**config.mk**
```make
export PLATFORM = ihp-sg13g2
export DESIGN_NAME = lm_sm_sequencer
export DESIGN_NICKNAME = d
export VERILOG_FILES = /design/src/rtl/lm_sm_sequencer.sv
export SDC_FILE = /design/constraint.sdc
export NUM_CORES = 1
export LEC_CHECK = 0
export ABC_AREA = 1
export BUFFER_PORTS_ARGS = -buffer_cell sg13g2_buf_4
export CAP_MARGIN = 20
export CORE_MARGIN = 35
export CORE_UTILIZATION = 50
export DETAILED_ROUTE_END_ITERATION = 6
export HOLD_SLACK_MARGIN = 0.05
export PLACE_DENSITY = 0.78
export REMOVE_ABC_BUFFERS = 1
export SETUP_SLACK_MARGIN = 0.1
export SYNTH_ARGS = -nofsm -noshare
export SYNTH_HDL_FRONTEND = slang
export SYNTH_SLANG_ARGS = --single-unit
```
**constraint.sdc**
```tcl
create_clock -name clock -period 1.49 [get_ports clock]
set_input_delay 0.298 -clock clock [delete_from_list [all_inputs] [get_ports clock]]
set_output_delay 0.298 -clock clock [all_outputs]
set_load 0.01 [all_outputs]
```
**src/rtl/lm_sm_sequencer.sv**
```systemverilog
// rtl/lm_sm_sequencer.sv - LM/SM micro-op sequencer for the ID-RF stage
module lm_sm_sequencer #(
    parameter int DATA_W = 16,
    parameter int MASK_W = 8
) (
    input  logic              clock,
    input  logic              reset,
    input  logic              start,
    input  logic              is_store,
    input  logic [DATA_W-1:0] base_addr,
    input  logic [MASK_W-1:0] reg_mask,
    input  logic              hold_in,
    input  logic              flush,
    output logic              busy,
    output logic              stall,
    output logic              uop_valid,
    output logic              uop_store,
    output logic [2:0]        uop_reg,
    output logic [DATA_W-1:0] uop_addr,
    output logic              uop_last
);

    typedef enum logic {IDLE, RUN} state_t;

    state_t            state, state_nx;
    logic [MASK_W-1:0] rem_mask, rem_mask_nx, rem_clr;
    logic [DATA_W-1:0] cur_addr, cur_addr_nx;
    logic              st_r, st_r_nx;
    logic [2:0]        low_idx;

    always_ff @(posedge clock or posedge reset) begin
        if (reset) begin
            state    <= IDLE;
            rem_mask <= '0;
            cur_addr <= '0;
            st_r     <= 1'b0;
        end else begin
            state    <= state_nx;
            rem_mask <= rem_mask_nx;
            cur_addr <= cur_addr_nx;
            st_r     <= st_r_nx;
        end
    end

    // Descending scan so the lowest set bit wins (R0 issued first)
    always_comb begin
        low_idx = '0;
        for (int i = MASK_W - 1; i >= 0; i--) begin
            if (rem_mask[i]) low_idx = 3'(i);
        end
        rem_clr = rem_mask & (rem_mask - MASK_W'(1));
    end

    always_comb begin
        state_nx    = state;
        rem_mask_nx = rem_mask;
        cur_addr_nx = cur_addr;
        st_r_nx     = st_r;
        stall       = 1'b0;
        uop_valid   = 1'b0;
        uop_last    = 1'b0;
        case (state)
            IDLE: begin
                if (flush) begin
                    rem_mask_nx = '0;
                end else if (start && (reg_mask != '0)) begin
                    // Instruction stays in IF/ID until the sequencer takes it
                    stall = 1'b1;
                    if (!hold_in) begin
                        state_nx    = RUN;
                        rem_mask_nx = reg_mask;
                        cur_addr_nx = base_addr;
                        st_r_nx     = is_store;
                    end
                end
            end
            RUN: begin
                if (flush) begin
                    state_nx    = IDLE;
                    rem_mask_nx = '0;
                end else if (hold_in) begin
                    stall = 1'b1;
                end else begin
                    uop_valid   = 1'b1;
                    uop_last    = (rem_clr == '0);
                    stall       = ~uop_last;
                    rem_mask_nx = rem_clr;
                    cur_addr_nx = cur_addr + DATA_W'(1);
                    if (uop_last) state_nx = IDLE;
                end
            end
            default: state_nx = IDLE;
        endcase
    end

    assign busy      = (state == RUN);
    assign uop_store = uop_valid & st_r;
    assign uop_reg   = uop_valid ? low_idx : 3'd0;
    assign uop_addr  = uop_valid ? cur_addr : '0;

endmodule

```
==> reports/metrics.yaml, run 1 <==
detail_route.wirelength_um: 7840
synthesis.instances: 236
crit-reg2reg-launch: "cur_addr[2]$_DFFE_PP0P_"
endpoint: "uop_last"
synth_largest_area_cell: "sg13g2_dfrbpq_1"
crit_start: "rem_mask[2]$_DFFE_PP0P_"
gpl_congestion: 0.536
leakagePower_nw: 109
synth.ff_latch_count: 26
avgSynthCellArea_sq_um: 12.6
grt-ovfl-total: 0
post-route-period-util: 1.04
setup_slack_ps: -54.9
pwr-share-clk: 0.152
timing.setup.critical_path_class: "register to primary output"
post-route-min-period_ps: 1540
io_buffers: 53
synthTopCellsByCount: "44 x sg13g2_inv_1, 37 x sg13g2_nor2_1, 30 x sg13g2_nand2_1, 29 x sg13g2_a21oi_1, 26 x sg13g2_dfrbpq_1"
final_max_slew_viols: 0
swShare: 0.243
final-setup-viol-count: 2
post_route_cells_drive_above_1_share: 0.300
ant_nets: 0
h-tree-depth: 2
initial_core_util: 0.538
required_time_reported_for_the_critical_path_endpoint_ps: 1190
whs_ps: 264
synthTopCellsByArea: "sg13g2_dfrbpq_1 43%, sg13g2_nor2_1 9.0%, sg13g2_a21oi_1 8.9%"
floorplan.core_area_sq_mm: 0.00552
diodes: 0
grt_setup_unrepaired: "true"
post_detailed_route_drc_marker_count: 0
cts_max_path_buffers: 2
syn_area_sq_mm: 0.00297
status: "finished, violations left"
route.metal4.wl_um: 158
multi_input_logic_area_sq_mm: 0.00147
total_power_density_per_cell_area_mw_per_mm2: 449
power.combinational.fraction: 0.222
worst-slew-pin-transition_ps: 241
crit_arrival_ps: 1250
grt_max_degree: 9
cts.sinks: 26
hold_removal_path_class: "primary input to register"
placement_rows: 19
rr_worst_depth: 9
detail_route.iter0.violations: 127
num-nets-final: 360
wire_length_of_the_first_global_routing_pass_um: 11500
yosysTopAreaCellShare: 0.429
synth.lib_cells_used.distinct: 20
insertion_delay_ps: 200
power_switching_mw: 0.456
worst_case_register_to_register_setup_slack_ps: 70
failed_checks: "setup timing"
maxCapViolations: 0
wire_per_inst_um: 23.8
drt-metal2-wl_um: 4010
hold_viol: 0
peakVddDrop_mv: 3.09
max_freq_mhz: 647
pre_cts_slack_ps: 67.7
finalClockSkew_ps: 4.01
cts_root_buffer: "sg13g2_buf_4"
pwr-share-seq: 0.626
fill_cells: 272
crit_path_end_kind: "primary output"
yosys.cell_count.top_type: "sg13g2_inv_1"
vias_per_cell: 5.50
dieHeight_um: 147
well_tap_count: 0
tritoncts_clock_tree: "done"
start_kind: "register"
dr.pass1.iters: 4
metal3WireLength_um: 3670
accumulated_negative_setup_slack_ps: -95.4
synth-main-ff-cell: "sg13g2_dfrbpq_1"
via_count: 1816
tritoncts.num_buffers: 5
worst_setup_hold_path_clk_slew_ps: 50
timing.rr.end: "cur_addr[14]$_DFFE_PP0P_"
fanout_violations: 0
yosysSeqAreaShare: 0.429
grt_use_total: 0.0471
internal_power_mw: 1.42
die_width_um: 147
antenna_found_initial: 0
area_growth_pct: 40.9
io_pins: 54
seqCellArea_sq_mm: 0.00129
synth_warnings: 1
floorplan.die_area_sq_mm: 0.0216
dp_hpwl_um: 6270
timing.max_slew.rel_slack: 0.904
first_global_vias: 1831
path_max_fanout: 4
metal layers:
layer,track usage,vias to the layer above,part of all wire
Metal1,-,974,-
Metal2,0.108,811,0.51
Metal3,0.0825,31,0.47
Metal4,0,0,0.020
Metal5,0,-,0
worst min path at each step:
stage / startpoint / depth (start not counted) / to / slack, ps
after floorplan: cur_addr[7]$_DFFE_PP0P_ / 2 / cur_addr[7]$_DFFE_PP0P_ / 270
after global placement: cur_addr[7]$_DFFE_PP0P_ / 2 / cur_addr[7]$_DFFE_PP0P_ / 290
after detailed placement: cur_addr[7]$_DFFE_PP0P_ / 2 / cur_addr[7]$_DFFE_PP0P_ / 280
after CTS: is_store / 3 / st_r$_DFFE_PP0P_ / 260
after global routing: base_addr[8] / 3 / cur_addr[8]$_DFFE_PP0P_ / 260
final: is_store / 3 / st_r$_DFFE_PP0P_ / 260
timing repair:
item,in CTS,in global routing
setup buffers,6,12
setup endpoints to repair,19,22
hold buffers,0,0
gates resized for setup,11,21
pin swaps,1,7
layout make-up:
type,count,share of cell area
Timing Repair Buffer,94,0.259
Clock buffer,5,0.0173
Clock inverter,2,0.00260
Inverter,46,0.0633
Multi-Input combinational cell,157,0.351
Sequential cell,26,0.307
state kept, by name, indices dropped and copies added, names as in the netlist:
signal / flops
cur_addr: 16
busy: 1
st_r: 1
rem_mask: 8
kinds of logic (layout without fill, tap and decap cells):
group | after synthesis | after routing | share of synthesized area
simple gates | 94 | 94 | 0.262
compound gates | 61 | 61 | 0.195
buf+inv | 53 | 147 | 0.104
flops | 26 | 26 | 0.429
xor+xnor | 2 | 2 | 0.00978
power by group through the flow:
stage	clock [mW]	sequential, mW	combinational (mW)
5_1_grt	0.314	1.18	0.460
3_3_place_gp	0	1.17	0.363
3_5_place_dp	0	1.18	0.368
6_report	0.286	1.18	0.417
2_1_floorplan	0	1.17	0.219
4_1_cts	0.294	1.17	0.385
metrics by stage:
| step | utilization | power (mW) | area [sq um] | instances |
|---|---|---|---|---|
| 2_1_floorplan | - | 1.39 | 2910 | 229 |
| 3_3_place_gp | 0.698 | 1.54 | 3850 | 305 |
| 3_5_place_dp | 0.698 | 1.54 | 3850 | 305 |
| 4_1_cts | 0.729 | 1.84 | 4020 | 318 |
| 5_1_grt | 0.759 | 1.96 | 4190 | 330 |
| 6_report | 0.759 | 1.88 | 4190 | 330 |
worst max-delay path, cell delays in order (launching register included):
cell and delay (ps):
sg13g2_dfrbpq_2 200, sg13g2_inv_2 60, sg13g2_nand2_2 70, sg13g2_nor2b_2 90, sg13g2_inv_2 40, sg13g2_o21ai_1 130
sg13g2_nand4_1 200, sg13g2_buf_1 120, sg13g2_nor2_2 50, sg13g2_buf_4 100
cells in the final DEF, fill, tap and decap left out:
cell type	n
sg13g2_nor4_2	1
sg13g2_nand2_1	27
sg13g2_xnor2_1	2
sg13g2_o21ai_1	17
sg13g2_dfrbpq_2	7
sg13g2_nor2_1	33
sg13g2_nand3_1	2
sg13g2_nor2b_2	1
sg13g2_inv_2	8
sg13g2_buf_1	38
sg13g2_buf_4	60
sg13g2_a21oi_1	24
sg13g2_dfrbpq_1	19
sg13g2_nor2_2	7
sg13g2_nand2b_1	3
sg13g2_nor3_2	5
sg13g2_nand4_1	5
sg13g2_inv_1	40
sg13g2_nand2_2	4
sg13g2_a21oi_2	5
sg13g2_nor2b_1	3
sg13g2_buf_2	1
sg13g2_nor4_1	3
sg13g2_a22oi_1	15
Power figures use the tool's default switching activity.
==> run 2, diff against run 1 <==
Settings changed: CORE_MARGIN 35 to unset, REMOVE_ABC_BUFFERS 1 to unset, SKIP_CTS_REPAIR_TIMING set to 1.
==> reports/metrics.yaml, run 2 (same netlist as run 1, synthesis figures left out) <==
status: "finished, violations left"
failed_checks: "setup timing"
antenna_found_initial: 0
hold_viol: 0
cts_root_buffer: "sg13g2_buf_4"
dr.pass1.iters: 4
synthesis.nets: 266
h-tree-depth: 2
area_growth_pct: 42.5
path_delay_family: "simple AND/OR/NAND/NOR gates"
regMostFlops: "cur_addr"
via_count: 1869
largest_register_ffs: 16
required_time_reported_for_the_critical_path_endpoint_ps: 1190
grt_use_total: 0.0768
rr_worst_depth: 12
total_power_density_per_cell_area_mw_per_mm2: 445
setup_slack_ps: -64.9
path_max_fanout: 3
timing.setup.critical_path_class: "register to primary output"
insertion_delay_ps: 200
gr-max-usage-layer: "Metal2"
fill_cells: 301
finalClockSkew_ps: 3.56
swShare: 0.245
grt_setup_unrepaired: "true"
finish.instance_area_sq_mm: 0.00423
worst_setup_hold_path_clk_slew_ps: 50
ant_nets: 0
wire_per_inst_um: 21.8
cp_common_cell: "sg13g2_nand2_1"
whs_ps: 269
post-route-period-util: 1.04
first_global_vias: 1784
diodes: 0
crit_path_end_kind: "primary output"
vias_per_cell: 5.58
grt_max_degree: 9
gpl_congestion: 0.497
io_buffers: 53
fanout_violations: 0
timing.max_slew.rel_slack: 0.905
worst-slew-pin-transition_ps: 237
post_route_cells_drive_above_1_share: 0.304
power_switching_mw: 0.462
die_width_um: 112
most_common_cell_after_layout_fill_and_taps_aside: "sg13g2_buf_4"
grt-ovfl-total: 0
max_freq_mhz: 643
maxCapViolations: 0
dpl-instance-area_sq_mm: 0.00386
layout_top_registers: "cur_addr (16), rem_mask (8)"
path_cells: "nor2_2 -> nor2b_2 -> inv_2 -> o21ai_1 -> nand4_1 -> nand2_1 -> nand2_1 -> buf_4"
internal_power_mw: 1.42
finalCoreUtilization: 0.729
grtUsagemetal4: 0
final-setup-viol-count: 2
tritoncts.num_buffers: 5
floorplan.core_area_sq_mm: 0.00581
layout.cells.most_common_list: "60 x sg13g2_buf_4, 42 x sg13g2_buf_1, 37 x sg13g2_inv_1, 32 x sg13g2_nor2_1, 28 x sg13g2_nand2_1"
crit_cells: 8
gr-usage-metal2: 0.187
pwr-share-seq: 0.624
final_max_slew_viols: 0
floorplan.die_area_sq_mm: 0.0126
grt_use_metal3: 0.127
post_detailed_route_drc_marker_count: 0
power.combinational.fraction: 0.224
well_tap_count: 0
detail_route.iter0.violations: 77
io_pins: 54
timing.critical_path.slowest_cell_delay_ps: 200
pwr-share-clk: 0.152
num-nets-final: 365
cp_num_buf_inv: 2
dieHeight_um: 112
leakagePower_nw: 125
dp_hpwl_um: 5470
seqCellArea_sq_mm: 0.00129
initial_core_util: 0.512
hold_removal_path_class: "primary input to register"
start_kind: "register"
crit_arrival_ps: 1260
tritoncts_clock_tree: "done"
detail_route.wirelength_um: 7300
placement_rows: 20
crit_slowest_cell: "sg13g2_dfrbpq_2"
multi_input_logic_area_sq_mm: 0.00147
wire_length_of_the_first_global_routing_pass_um: 10800
cts_max_path_buffers: 2
cts.sinks: 26
timing.hold.worst_path_depth: 3
peakVddDrop_mv: 9.45
post-route-min-period_ps: 1550
run 2: cell types whose count changed in the layout (fill, tap and decap cells not counted), sizes merged:
cell / delta
buf: +5
run 2: worst paths after layout:
path / start / to / slack [ps]
min in group asynchronous: reset / busy$_DFF_PP0_ / 430
max: rem_mask[0]$_DFFE_PP0P_ / stall / -60
max in group asynchronous: reset / st_r$_DFFE_PP0P_ / 750
max reg2reg: cur_addr[0]$_DFFE_PP0P_ / cur_addr[15]$_DFFE_PP0P_ / 60
min reg2reg: cur_addr[7]$_DFFE_PP0P_ / cur_addr[7]$_DFFE_PP0P_ / 300
min: is_store / st_r$_DFFE_PP0P_ / 270
run 2: metal layers:
layer,vias up,routed length (um)
Metal3,54,3130
Metal4,0,307
Metal5,-,0
Metal2,830,3860
Metal1,985,-
run 2: power by group through the flow:
stage,combinational [mW],sequential [mW],clock [mW]
3_5_place_dp,0.365,1.18,0
3_3_place_gp,0.361,1.18,0
6_report,0.421,1.18,0.287
5_1_grt,0.470,1.19,0.315
2_1_floorplan,0.233,1.16,0
4_1_cts,0.369,1.17,0.290
run 2: final cells by class:
cell class	count	area share
Clock buffer	5	0.0171
Clock inverter	2	0.00257
Inverter	46	0.0647
Multi-Input combinational cell	157	0.347
Sequential cell	26	0.304
Timing Repair Buffer	99	0.265
run 2: metrics by stage:
stage	instances	total power, mW	setup TNS, ps	setup slack (ps)
2_1_floorplan	236	1.40	0	107
3_3_place_gp	302	1.54	0	57.0
3_5_place_dp	302	1.55	0	49.9
4_1_cts	309	1.83	-1120	-190
5_1_grt	335	1.97	-396	-155
6_report	335	1.89	-113	-64.9
run 2: worst reg2reg max path: cells and delay by family (launching register included):
kind	cells	stage delay (ps)
buf+inv	1	110
simple gates	11	1010
flops	1	200
